`config.mk`:
```
export PLATFORM = asap7
export DESIGN_NAME = ram_loader
export DESIGN_NICKNAME = d
export VERILOG_FILES = /design/src/rtl/ram_loader.sv
export SDC_FILE = /design/constraint.sdc
export NUM_CORES = 1
export LEC_CHECK = 0
export ABC_CLOCK_PERIOD_IN_PS = 900
export BUFFER_PORTS_ARGS = -buffer_cell BUFx2_ASAP7_75t_R
export CAP_MARGIN = 20
export CORE_MARGIN = 1
export CORE_UTILIZATION = 61
export CORNER = WC
export DETAILED_ROUTE_END_ITERATION = 10
export PLACE_DENSITY_LB_ADDON = 0.3
export SLEW_MARGIN = 25
export SYNTH_ARGS = -nofsm -noshare
export SYNTH_HDL_FRONTEND = slang
export SYNTH_SLANG_ARGS = --single-unit
```
`constraint.sdc`:
```
# times in ps, capacitances in fF
create_clock -name clk -period 900 [get_ports clk]
set_clock_uncertainty 15 [all_clocks]
set_input_delay 90 -clock clk [delete_from_list [all_inputs] [get_ports clk]]
set_output_delay 90 -clock clk [all_outputs]
set_load 1 [all_outputs]
```
`src/rtl/ram_loader.sv`:
```
// ram_loader: boot-time program loader.
// Receives a little-endian byte stream (16-bit word count, then 4*N data
// bytes) over valid/ready and writes it as whole 32-bit words into the
// RAM write port, holding the core in reset until the image is complete.
module ram_loader #(
  parameter int ADDR_W    = 14,
  parameter int BASE_WORD = 0
) (
  input  logic        clk,
  input  logic        resetb,
  input  logic        in_valid,
  input  logic [7:0]  in_data,
  output logic        in_ready,
  input  logic        start,
  output logic [31:2] ram_addr,
  output logic [3:0]  ram_wstrb,
  output logic [31:0] ram_wdata,
  output logic        core_hold,
  output logic        done
);

  // Only the implemented address bits of the base take part in addressing.
  localparam logic [ADDR_W-1:0] BASE_A = ADDR_W'(BASE_WORD);

  typedef enum logic [2:0] {
    S_LEN_LO = 3'd0,
    S_LEN_HI = 3'd1,
    S_DATA   = 3'd2,
    S_WRITE  = 3'd3,
    S_DONE   = 3'd4
  } state_t;

  state_t              state_q;
  logic [15:0]         count_q;
  logic [1:0]          lane_q;
  logic [ADDR_W-1:0]   addr_q;
  logic [31:0]         wdata_q;

  // Place one stream byte into its little-endian lane of the word.
  function automatic logic [31:0] put_lane(input logic [31:0] word,
                                           input logic [1:0]  lane,
                                           input logic [7:0]  b);
    logic [31:0] r;
    r = word;
    case (lane)
      2'd0:    r[7:0]   = b;
      2'd1:    r[15:8]  = b;
      2'd2:    r[23:16] = b;
      default: r[31:24] = b;
    endcase
    return r;
  endfunction

  // Next word address; wraps naturally modulo 2^ADDR_W.
  function automatic logic [ADDR_W-1:0] next_addr(input logic [ADDR_W-1:0] a);
    return a + ADDR_W'(1);
  endfunction

  // Control FSM: length capture, byte-lane assembly, write issue, completion.
  always_ff @(posedge clk or posedge resetb) begin
    if (resetb) begin
      state_q <= S_LEN_LO;
      count_q <= '0;
      lane_q  <= '0;
    end else begin
      unique case (state_q)
        S_LEN_LO: begin
          if (in_valid) begin
            count_q[7:0] <= in_data;
            state_q      <= S_LEN_HI;
          end
        end
        S_LEN_HI: begin
          if (in_valid) begin
            count_q[15:8] <= in_data;
            lane_q        <= 2'd0;
            // An empty image finishes immediately without touching the RAM.
            if ({in_data, count_q[7:0]} == 16'd0) begin
              state_q <= S_DONE;
            end else begin
              state_q <= S_DATA;
            end
          end
        end
        S_DATA: begin
          if (in_valid) begin
            lane_q <= lane_q + 2'd1;
            if (lane_q == 2'd3) begin
              state_q <= S_WRITE;
            end
          end
        end
        S_WRITE: begin
          count_q <= count_q - 16'd1;
          lane_q  <= 2'd0;
          if (count_q == 16'd1) begin
            state_q <= S_DONE;
          end else begin
            state_q <= S_DATA;
          end
        end
        S_DONE: begin
          // A new load is only accepted once the previous one has finished.
          if (start) begin
            state_q <= S_LEN_LO;
          end
        end
        default: begin
          state_q <= S_LEN_LO;
        end
      endcase
    end
  end

  // Write datapath: assemble data bytes and step the word address per write.
  always_ff @(posedge clk or posedge resetb) begin
    if (resetb) begin
      addr_q  <= BASE_A;
      wdata_q <= '0;
    end else begin
      if (state_q == S_DATA && in_valid) begin
        wdata_q <= put_lane(wdata_q, lane_q, in_data);
      end
      if (state_q == S_WRITE) begin
        addr_q <= next_addr(addr_q);
      end else if (state_q == S_DONE && start) begin
        addr_q <= BASE_A;
      end
    end
  end

  // Handshake and status outputs depend on the state register alone.
  assign in_ready  = (state_q == S_LEN_LO) || (state_q == S_LEN_HI) ||
                     (state_q == S_DATA);
  assign ram_wstrb = {4{state_q == S_WRITE}};
  assign done      = (state_q == S_DONE);
  assign core_hold = (state_q != S_DONE);
  assign ram_addr  = 30'(addr_q);
  assign ram_wdata = wdata_q;

endmodule

```
`asap7_excerpts/config.mk`:
```
# Some lines of asap7/config.mk
# The design's config.mk overrides what is set with ?=.
export DONT_USE_CELLS          = *x1p*_ASAP7* *xp*_ASAP7*
export DONT_USE_CELLS          += SDF* ICG*
export IO_PLACER_H             ?= M4
export IO_PLACER_V             ?= M5
export PLACE_DENSITY ?= 0.60
export MIN_ROUTING_LAYER       ?= M2
export MIN_CLK_ROUTING_LAYER   ?= M4
export MAX_ROUTING_LAYER       ?= M7
```
`asap7_excerpts/tech.lef`:
```
# Some lines of asap7/lef/asap7_tech_1x_201209.lef
LAYER M1
  TYPE ROUTING ;
  DIRECTION VERTICAL ;
  PITCH 0.036 ;
  WIDTH 0.018 ;
END M1
LAYER M2
  TYPE ROUTING ;
  DIRECTION HORIZONTAL ;
  WIDTH 0.018 ;
  PITCH 0.045 0.036 ;
END M2
LAYER M3
  TYPE ROUTING ;
  DIRECTION VERTICAL ;
  PITCH 0.036 ;
  WIDTH 0.018 ;
END M3
LAYER M4
  TYPE ROUTING ;
  DIRECTION HORIZONTAL ;
  PITCH 0.048 ;
  WIDTH 0.024 ;
END M4
LAYER M5
  TYPE ROUTING ;
  DIRECTION VERTICAL ;
  PITCH 0.048 ;
  WIDTH 0.024 ;
END M5
LAYER M6
  TYPE ROUTING ;
  DIRECTION HORIZONTAL ;
  PITCH 0.064 ;
  WIDTH 0.032 ;
END M6
LAYER M7
  TYPE ROUTING ;
  DIRECTION VERTICAL ;
  PITCH 0.064 ;
  WIDTH 0.032 ;
  TYPE ROUTING ;
  DIRECTION VERTICAL ;
END M7
# Some lines of asap7/lef/asap7sc7p5t_28_R_1x_220121a.lef
SITE asap7sc7p5t
  CLASS CORE ;
  SIZE 0.054 BY 0.270 ;
END asap7sc7p5t
```
`asap7_excerpts/setRC.tcl`:
```
# Some lines of asap7/setRC.tcl
# Resistance in kohm and capacitance in fF, per um of wire. Final timing uses extracted values instead.
set_layer_rc -layer M2 -resistance 4.62311E-02 -capacitance 1.84542E-01
set_layer_rc -layer M3 -resistance 3.63251E-02 -capacitance 1.53955E-01
set_layer_rc -layer M4 -resistance 2.03083E-02 -capacitance 1.89434E-01
set_layer_rc -layer M5 -resistance 1.93005E-02 -capacitance 1.71593E-01
set_layer_rc -layer M6 -resistance 1.18619E-02 -capacitance 1.76146E-01
set_layer_rc -layer M7 -resistance 1.25311E-02 -capacitance 1.47030E-01
set_wire_rc -signal -resistance 3.23151E-02 -capacitance 1.73323E-01
set_wire_rc -clock -resistance 5.13971E-02 -capacitance 1.44549E-01
```
`asap7_excerpts/cells.lib`:
```
/* Excerpt of the cell library that the flow read, with its values unchanged. It holds, for a
   selection of cell families, the type with the most total area after synthesis of the first run.
   It also covers part of the worst setup path after layout of the first run. Delay tables are given
   for some arcs of that path, cut to the rows and columns near its slews and loads. The other
   tables are samples, cut to their first index points. Units and nominal conditions, the same in
   each file, are given once. Other cells, attributes and tables are omitted. */
/* asap7/lib/NLDM/asap7sc7p5t_AO_RVT_SS_nldm_211120.lib.gz */
library (asap7sc7p5t_AO_RVT_SS_nldm_211120) {
  delay_model : table_lookup;
  capacitive_load_unit (1,ff);
  leakage_power_unit : "1pW";
  time_unit : "1ps";
  voltage_unit : "1V";
  nom_temperature : 100;
  nom_voltage : 0.63;
  operating_conditions (PVT_0P63V_100C) {
    process : 1;
    temperature : 100;
    voltage : 0.63;
  }
  cell (AO21x1_ASAP7_75t_R) {
    area : 0.08748;
    leakage_power () {
      value : 1595.57;
    }
    pin (Y) {
      direction : output;
      function : "(A1 * A2) + (B)";
      max_capacitance : 46.08;
    }
    pin (A1) {
      direction : input;
      capacitance : 0.514506;
    }
    pin (A2) {
      direction : input;
      capacitance : 0.528252;
    }
    pin (B) {
      direction : input;
      capacitance : 0.529141;
    }
  }
}
/* asap7/lib/NLDM/asap7sc7p5t_INVBUF_RVT_SS_nldm_220122.lib.gz */
library (asap7sc7p5t_INVBUF_RVT_SS_nldm_211120) {
  lu_table_template (delay_template_7x7_x1) {
    variable_1 : input_net_transition;
    variable_2 : total_output_net_capacitance;
  }
  cell (BUFx2_ASAP7_75t_R) {
    area : 0.0729;
    pin (Y) {
      direction : output;
      function : "A";
      max_capacitance : 92.16;
      timing () {
        related_pin : "A";
        timing_sense : positive_unate;
        timing_type : combinational;
        cell_fall (delay_template_7x7_x1) {
          index_1 ("10, 20");
          index_2 ("1.44, 2.88");
          values ( \
            "29.3422, 33.9744", \
            "32.9584, 37.607" \
          );
        }
      }
    }
    pin (A) {
      direction : input;
      capacitance : 0.5065;
    }
  }
  cell (BUFx6f_ASAP7_75t_R) {
    area : 0.1458;
    pin (Y) {
      direction : output;
      function : "A";
      max_capacitance : 184.32;
      timing () {
        related_pin : "A";
        timing_sense : positive_unate;
        timing_type : combinational;
        cell_fall (delay_template_7x7_x1) {
          index_1 ("10, 20, 40, 80, 160, 320");
          index_2 ("5.76, 11.52, 23.04");
          values ( \
            "28.6431, 34.2268, 44.2316", \
            "32.1925, 37.8381, 47.8333", \
            "39.0962, 44.7122, 54.6717", \
            "49.4843, 55.4354, 65.6246", \
            "63.2342, 69.599, 80.1976", \
            "80.7925, 87.8708, 99.0524" \
          );
        }
      }
    }
    pin (A) {
      direction : input;
      capacitance : 1.11924;
    }
  }
  cell (INVx1_ASAP7_75t_R) {
    area : 0.04374;
    leakage_power () {
      value : 707.158;
    }
    pin (Y) {
      direction : output;
      function : "!A";
      max_capacitance : 46.08;
      timing () {
        related_pin : "A";
        timing_sense : negative_unate;
        timing_type : combinational;
        cell_fall (delay_template_7x7_x1) {
          index_1 ("160, 320");
          index_2 ("1.44, 2.88, 5.76");
          values ( \
            "43.8698, 60.0924, 84.6722", \
            "59.4999, 82.2933, 116.631" \
          );
        }
      }
    }
    pin (A) {
      direction : input;
      capacitance : 0.578766;
    }
  }
}
/* asap7/lib/NLDM/asap7sc7p5t_OA_RVT_SS_nldm_211120.lib.gz */
library (asap7sc7p5t_OA_RVT_SS_nldm_211120) {
  cell (OA21x2_ASAP7_75t_R) {
    area : 0.10206;
    leakage_power () {
      value : 2495.68;
    }
    pin (Y) {
      direction : output;
      function : "(A1 * B) + (A2 * B)";
      max_capacitance : 92.16;
    }
    pin (A1) {
      direction : input;
      capacitance : 0.513005;
    }
    pin (A2) {
      direction : input;
      capacitance : 0.542924;
    }
    pin (B) {
      direction : input;
      capacitance : 0.531608;
    }
  }
}
/* asap7/lib/NLDM/asap7sc7p5t_SEQ_RVT_SS_nldm_220123.lib */
library (asap7sc7p5t_SEQ_RVT_SS_nldm_220123) {
  lu_table_template (delay_template_7x7) {
    variable_1 : input_net_transition;
    variable_2 : total_output_net_capacitance;
  }
  power_lut_template (passive_power_template_7x1) {
    variable_1 : input_transition_time;
  }
  cell (DFFASRHQNx1_ASAP7_75t_R) {
    area : 0.37908;
    leakage_power () {
      value : 4004.39;
    }
    pin (QN) {
      direction : output;
      function : "IQN";
      max_capacitance : 46.08;
      timing () {
        related_pin : "CLK";
        timing_sense : non_unate;
        timing_type : rising_edge;
        cell_fall (delay_template_7x7) {
          index_1 ("40, 80");
          index_2 ("5.76, 11.52, 23.04");
          values ( \
            "136.878, 169.595, 227.733", \
            "147.952, 180.674, 238.76" \
          );
        }
      }
    }
    pin (CLK) {
      direction : input;
      capacitance : 0.433982;
      internal_power () {
        when : "(!D * !RESETN * !SETN * !QN)";
        rise_power (passive_power_template_7x1) {
          index_1 ("5, 10, 20");
          values ( \
            "0.212268, 0.210696, 0.208206" \
          );
        }
      }
    }
    pin (D) {
      direction : input;
      capacitance : 0.527811;
    }
    pin (RESETN) {
      direction : input;
      capacitance : 0.704025;
    }
    pin (SETN) {
      direction : input;
      capacitance : 1.02641;
    }
    ff (IQN,IQNN) {
      clear : "!SETN";
      clocked_on : "CLK";
      next_state : "!D";
      preset : "!RESETN";
    }
  }
}
/* asap7/lib/NLDM/asap7sc7p5t_SIMPLE_RVT_SS_nldm_211120.lib.gz */
library (asap7sc7p5t_SIMPLE_RVT_SS_nldm_211120) {
  lu_table_template (delay_template_7x7_x1) {
    variable_1 : input_net_transition;
    variable_2 : total_output_net_capacitance;
  }
  cell (NAND2x1_ASAP7_75t_R) {
    area : 0.08748;
    leakage_power () {
      value : 1019.9;
    }
    pin (Y) {
      direction : output;
      function : "(!A) + (!B)";
      max_capacitance : 46.08;
      timing () {
        related_pin : "A";
        timing_sense : negative_unate;
        timing_type : combinational;
        cell_rise (delay_template_7x7_x1) {
          index_1 ("80, 160");
          index_2 ("5.76, 11.52, 23.04");
          values ( \
            "75.6876, 112.783, 186.234", \
            "102.907, 143.096, 216.843" \
          );
        }
      }
    }
    pin (A) {
      direction : input;
      capacitance : 0.924899;
    }
    pin (B) {
      direction : input;
      capacitance : 0.924444;
    }
  }
}
```
* Cells and area after synthesis of the first run, for the excerpt's cell types
Cells by type:
- DFFASRHQNx1 | number 67, area of all instances 25.398 sq um
- OA21x2 | number 42, area of all instances 4.287 sq um
- NAND2x1 | number 39, area of all instances 3.412 sq um
- INVx1 | number 73, area of all instances 3.193 sq um
- AO21x1 | number 35, area of all instances 3.062 sq um
- BUFx2 | number 33, area of all instances 2.406 sq um
- BUFx6f | number 1, area of all instances 0.146 sq um
- other types (21) | number 111, area of all instances 11.431 sq um
- all cells | number 401, area of all instances 53.334 sq um

* Cell delays on the worst setup path of the routed design of the first run
With extracted wires. A load is pins plus wire; the timer also models wire resistance, so a delay can differ from the table's value at that load.
Start of the path: kind flip-flop to output port, launch clock arrival 96.9 ps
Arcs:
- DFFASRHQNx1 | timing arc CLK to QN, edges rise to fall, input wire delay 0.0 ps, input slew 59.3 ps, load capacitance 12.57 fF, arc delay 178.5 ps
- NAND2x1 | timing arc A to Y, edges fall to rise, input wire delay 3.8 ps, input slew 157.5 ps, load capacitance 12.54 fF, arc delay 147.9 ps
- INVx1 | timing arc A to Y, edges rise to fall, input wire delay 0.8 ps, input slew 211.9 ps, load capacitance 4.85 fF, arc delay 86.1 ps
- BUFx6f | timing arc A to Y, edges fall to fall, input wire delay 0.2 ps, input slew 103.3 ps, load capacitance 6.92 fF, arc delay 54.3 ps
- BUFx6f | timing arc A to Y, edges fall to fall, input wire delay 0.4 ps, input slew 23.5 ps, load capacitance 6.62 fF, arc delay 33.7 ps
- BUFx2 | timing arc A to Y, edges fall to fall, input wire delay 1.6 ps, input slew 19.9 ps, load capacitance 1.18 fF, arc delay 32.1 ps
At the end point: arrival time 636.3 ps, required time 795.0 ps, path slack 158.7 ps

==> results of run 1 <==
==> power by group <==
group / switching [mW] / total [mW] / internal [mW]
combinational: 0.0573 / 0.125 / 0.0676
sequential: 0.0249 / 0.123 / 0.0981
clock: 0.0295 / 0.0420 / 0.0125
==> cell families (layout without fill, tap and decap cells) <==
family                 after synthesis  after routing  synth area share (%)
AO/OA/AOI/OAI                      114            114                  22.4
buffers and inverters              112            156                  11.6
flip-flops                          67             67                  47.6
other                                2             83                 0.164
AND/OR/NAND/NOR                    106            106                  18.2
==> how the worst min path moves through the flow <==
| stage | from | end | slack (ps) | depth (start not counted) |
|---|---|---|---|---|
| after floorplan | count_q[8] | count_q[8] | 67 | 1 |
| after global placement | count_q[8] | count_q[8] | 72 | 1 |
| after detailed placement | count_q[8] | count_q[8] | 77 | 1 |
| after CTS | in_data[1] | ram_wdata[17] | 10 | 2 |
| after global routing | in_data[1] | ram_wdata[17] | 2 | 2 |
| final | in_data[1] | ram_wdata[17] | 9 | 2 |
==> routing by layer <==
metal	up-vias	track usage, %	wire length, um
M7	-	0	0
M6	0	0	0
M5	0	3.40	51
M4	59	3.18	140
M3	330	19.0	482
M2	2105	23.0	338
M1	1466	-	-
==> sequential cells by signal, indices dropped and copies added, names as in the netlist <==
signal     count
ram_wdata     32
count_q       16
addr_q        14
state_q        3
lane_q         2
==> per-stage QoR <==
step | total power, mW | hold WS, ps | setup slack [ps]
floorplan | 0.225 | 67.2 | 472
global placement | 0.246 | 72.4 | 262
detailed placement | 0.250 | 77.0 | 281
CTS | 0.290 | 9.92 | 162
global route | 0.301 | 2.20 | 130
finish | 0.290 | 9.21 | 159
==> placed cells by master (no fill, tap or decap), types with 2 or more instances in the layout <==
master and n:
OA211x2 8, AOI21x1 4, TIEHIx1 67, NOR2x1 11, AO21x1 35, AO221x1 4
INVx5 4, NAND3x1 2, OR4x1 8, INVx3 2, BUFx6f 2, DFFASRHQNx1 67
AND2x2 8, AND4x1 9, AND3x1 13, OAI21x1 6, BUFx2 74, OA21x2 42
NAND2x1 39, TIELOx1 16, OR2x2 7, INVx1 72, OR3x1 8, AO32x1 11
==> layout make-up <==
| type | count | area, um2 |
|---|---|---|
| Tie cell | 83 | 3.63 |
| Clock inverter | 7 | 1.15 |
| Fill cell | 459 | 22.5 |
| Timing Repair Buffer | 67 | 5.03 |
| Tap cell | 68 | 1.98 |
| Sequential cell | 67 | 25.4 |
| Multi-Input combinational cell | 220 | 21.7 |
| Inverter | 73 | 3.22 |
| Clock buffer | 9 | 0.656 |
==> synth_stat cells, drive strengths merged <==
master	number
AND5	1
AO32	11
OA21	42
INV	73
DFFASRHQN	67
NOR2	11
AND2	8
BUF	39
OA211	8
TIEHI	1
AO21	36
AND3	13
AO221	4
AO222	1
OR4	8
AO31	1
TIELO	1
AND4	9
NAND2	39
OR2	7
OAI21	6
NAND3	2
OR3	8
AOI22	1
AOI21	4
==> metrics.cfg, run 1 <==
[placed_design]
dp.cells = 578
dpl_cell_area_um2 = 60.9
gp_congestion = 0.539
dp_hpwl_um = 733
port_buffers = 64

[critical_path]
worstPathCellList = NAND2x1 > INVx1 > BUFx6f > BUFx6f > BUFx2
end_kind = output pin
endpoint = ram_wstrb[0]
slowest_stage = DFFASRHQNx1
crit_top_cell = BUFx6f
rr_worst_depth = 6
cpLargestDelayFamily = buffers and inverters
path_max_fanout = 18
rrSetupSlack_ps = 283
regToRegStartpoint = state_q[2]
r2r-end = count_q[5]
crit_buf_inv = 4
crit_type = flop to output pin
cp-startpoint = state_q[2]
worst_ep_arrival_time_ps = 636
cp.depth = 5
required_ps = 795
startpoint_type = flop
max_stage_delay_ps = 179

[timing]
fin_crit_ps = 741
fin_crit_sh_pct = 82.4
max_slew_margin_pct = 29.9
setup_viol = 0
drv_slew = 0
setup-tns-final_ps = 0
fmax_mhz = 1350
tightestPinTransition_ps = 224
hold_viol_final = 0
rsz0062_at_grt = no

[route]
drtIter0Drc = 154
vias_per_cell = 6.67
ant_nets = 0
wl_per_cell_um = 1.70
wirelength_mm = 1.01
drc_errors = 0
firstDrtPassIters = 2
num_vias = 3960

[min_path]
hp-class = primary input to flop

[floorplanning]
dieArea_um2 = 129
coreArea_um2 = 85.3
num_rows = 34
die_h_um = 11.4
initial_core_util_pct = 62.6
boundaryPins = 81
fp.dieW_um = 11.4

[synthesis]
synth_area_per_cell_um2 = 0.133
seq_area_frac_synth_pct = 47.6
ys_warn_count = 1
synth_cell_types = 28
synth_top_cell_by_area = DFFASRHQNx1
synth.top_cell.area_share_pct = 47.6
synthCells = 401
syn_area_um2 = 53.3
yosys-top-cells-area = DFFASRHQNx1 (48%), OA21x2 (8.0%), NAND2x1 (6.4%)
synth-seq-cells = 67

[global_routing]
grt_first_pass_wirelength_mm = 1.63
grt.overflow.total = 0
grt_pass1_vias = 3534
grt_util_all_layers_pct = 9.83
grt_start_max_net_pins = 42

[clock_tree]
clockBufferDepth = 2
holdBufCountCts = 0
clock-sinks = 67
clk_latency_ps = 102
cts_buffers = 9
cts.htree.levels = 3
cts_tree = done
cts.clk_slew.worst_paths_ps = 69
postCtsSetupRepairBufs = 0
cts-resized-gates = 0
cts_root_buf = BUFx2

[cells_and_area]
final_area_um2 = 62.7
final_nets = 533
fin_util_pct = 73.6
drive_gt1_share_pct = 28.9
area_delta_synth_final_pct = 17.6
antenna_cells = 0
stdcell_count = 594

[power]
p_per_area_nw_per_um2 = 4630
p_leak_nw = 602
peakVddDrop_uv = 1510

[job]
drv_cap = 0

[run_status]
status = finished, final reports clean

No activity file was read; power rests on OpenSTA's default activity.
==> run 2, diff against run 1 <==
- ABC_CLOCK_PERIOD_IN_PS: 900 -> 750
- CORE_UTILIZATION: 61 -> 56
- clock period: 900 -> 750 ps (I/O delays scaled with it)
==> metrics.cfg, run 2 (synthesis results as in run 1) <==
[run_status]
status = finished, final reports clean  ; unchanged

[power]
peakVddDrop_uv = 1960  ; was 1510 uV
design_power_total_mw = 0.351  ; was 0.290 mW
p_leak_nw = 628  ; was 602 nW
p_per_area_nw_per_um2 = 5490  ; was 4630 nW/um2

[critical_path]
crit_type = flop to output pin  ; unchanged
worstPathCellList = NOR2x1 > NAND2x1 > INVx1 > BUFx4f > BUFx4f > BUFx2  ; was NAND2x1 > INVx1 > BUFx6f > BUFx6f > BUFx2
crit_top_cell = BUFx4f  ; was BUFx6f
path_max_fanout = 13  ; was 18
regToRegStartpoint = state_q[2]  ; unchanged
worst_ep_arrival_time_ps = 506  ; was 636 ps
rrSetupSlack_ps = 207  ; was 283 ps
max_stage_delay_ps = 147  ; was 179 ps
startpoint_type = flop  ; unchanged
end_kind = output pin  ; unchanged
crit_buf_inv = 4  ; unchanged
slowest_stage = DFFASRHQNx1  ; unchanged
cpLargestDelayFamily = buffers and inverters  ; unchanged
required_ps = 660  ; was 795 ps
rr_worst_depth = 5  ; was 6
r2r-end = addr_q[12]  ; was count_q[5]

[clock_tree]
cts.clk_slew.worst_paths_ps = 58  ; was 69 ps
cts.htree.levels = 3  ; unchanged
cts_root_buf = BUFx2  ; unchanged
clk_latency_ps = 99  ; was 102 ps
cts-resized-gates = 0  ; unchanged
cts_tree = done  ; unchanged
clockBufferDepth = 2  ; unchanged
cts_buffers = 9  ; unchanged
clock-sinks = 67  ; unchanged

[timing]
rsz0062_at_grt = no  ; unchanged
drv_slew = 0  ; unchanged
fmax_mhz = 1680
hold_ws_ps = 16.7  ; was 9.21 ps
setup-tns-final_ps = 0  ; unchanged
setup_viol = 0  ; unchanged
setup_slack_ps = 154  ; was 159 ps
hold_viol_final = 0  ; unchanged
fin_crit_ps = 596
max_slew_margin_pct = 32.9  ; was 29.9%
fin_crit_sh_pct = 79.5
tightestPinTransition_ps = 215  ; was 224 ps

[floorplanning]
fp.dieW_um = 11.8  ; was 11.4 um
coreArea_um2 = 91.9  ; was 85.3 um2
die_h_um = 11.8  ; was 11.4 um
dieArea_um2 = 138  ; was 129 um2
num_rows = 35  ; was 34
initial_core_util_pct = 58.1  ; was 62.6%
boundaryPins = 81  ; unchanged

[cells_and_area]
fin_util_pct = 69.6  ; was 73.6%
drive_gt1_share_pct = 30.9  ; was 28.9%
final_nets = 548  ; was 533
final_area_um2 = 63.9  ; was 62.7 um2
final_cell_mix = BUFx2 (85), INVx1 (72), DFFASRHQNx1 (67), TIEHIx1 (67), OA21x2 (42)  ; was BUFx2 (74), INVx1 (72), DFFASRHQNx1 (67), TIEHIx1 (67), OA21x2 (42)
antenna_cells = 0  ; unchanged
layout_commonest_cell = BUFx2  ; unchanged
area_delta_synth_final_pct = 19.8  ; was 17.6%
stdcell_count = 611  ; was 594
largest_register_ffs = 32  ; unchanged

[min_path]
holdPathStages = 3  ; was 2
hold_end = lane_q[0]  ; was ram_wdata[17]
hp-class = primary input to flop  ; unchanged
hold_path_startpoint = in_valid  ; was in_data[1]

[placed_design]
gp_congestion = 0.535  ; was 0.539
dp_hpwl_um = 742  ; was 733 um
dp.cells = 579  ; was 578
dpl_cell_area_um2 = 60.8  ; was 60.9 um2
port_buffers = 64  ; unchanged
dp_slack_ps = 218  ; was 281 ps

[route]
drtIter0Drc = 127  ; was 154
wl_per_cell_um = 1.71  ; was 1.70 um
wirelength_mm = 1.05  ; was 1.01 mm
ant_nets = 0  ; unchanged
firstDrtPassIters = 4  ; was 2
vias_per_cell = 6.53  ; was 6.67
wl_m2_um = 350  ; was 338 um
dr_wl_m3_um = 497  ; was 482 um
drc_errors = 0  ; unchanged
wl_m4_um = 154  ; was 140 um
num_vias = 3990  ; was 3,960

[global_routing]
grt_first_pass_wirelength_mm = 1.65  ; was 1.63 mm
grt_pass1_vias = 3523  ; was 3,534
grt_util_all_layers_pct = 9.19  ; was 9.83%
grt_start_max_net_pins = 51  ; was 42
grt.overflow.total = 0  ; unchanged

[job]
drv_cap = 0  ; unchanged

[run 2: worst max path at each step]
stage	start	end	slack [ps]	cells past startpoint
after floorplan	addr_q[3]	addr_q[12]	326	5
after global placement	state_q[2]	addr_q[12]	233	5
after detailed placement	state_q[2]	addr_q[12]	218	5
after CTS	state_q[0]	ram_wstrb[0]	134	4
after global routing	state_q[0]	ram_wstrb[0]	129	6
final	state_q[0]	ram_wstrb[0]	154	6
[run 2: power breakdown]
part	internal [mW]	switching, mW	total (mW)
Clock	0.0179	0.0331	0.0511
Combinational	0.0821	0.0694	0.152
Sequential	0.118	0.0302	0.148
Total	0.218	0.133	0.351
[run 2: metal layers]
metal	track usage, %	part of all wire [%]
M7	0	0
M6	0	0
M5	2.97	4.2
M4	3.42	15
M3	17.9	48
M2	21.0	33
[run 2: area by class of cell]
| class | instances | area [um2] |
|---|---|---|
| multi-input combinational | 220 | 21.7 |
| sequential | 67 | 25.4 |
| inverter | 73 | 3.22 |
| fill | 496 | 27.9 |
| timing repair buffer | 82 | 6.50 |
| tap | 70 | 2.04 |
| clock inverter | 6 | 0.583 |
| clock buffer | 10 | 0.860 |
| tie | 83 | 3.63 |
[run 2: what timing repair did]
item | 4_1_cts | 5_1_grt
hold endpoints to repair | 5 | 25
setup buffers | 0 | 0
hold buffers | 3 | 7
[run 2: worst register-to-register path, delay by kind of cell, from the launching register on]
kind	cells	stage delay, ps
flip-flops	1	186
AO/OA/AOI/OAI	2	97
AND/OR/NAND/NOR	2	191
buffers and inverters	1	51
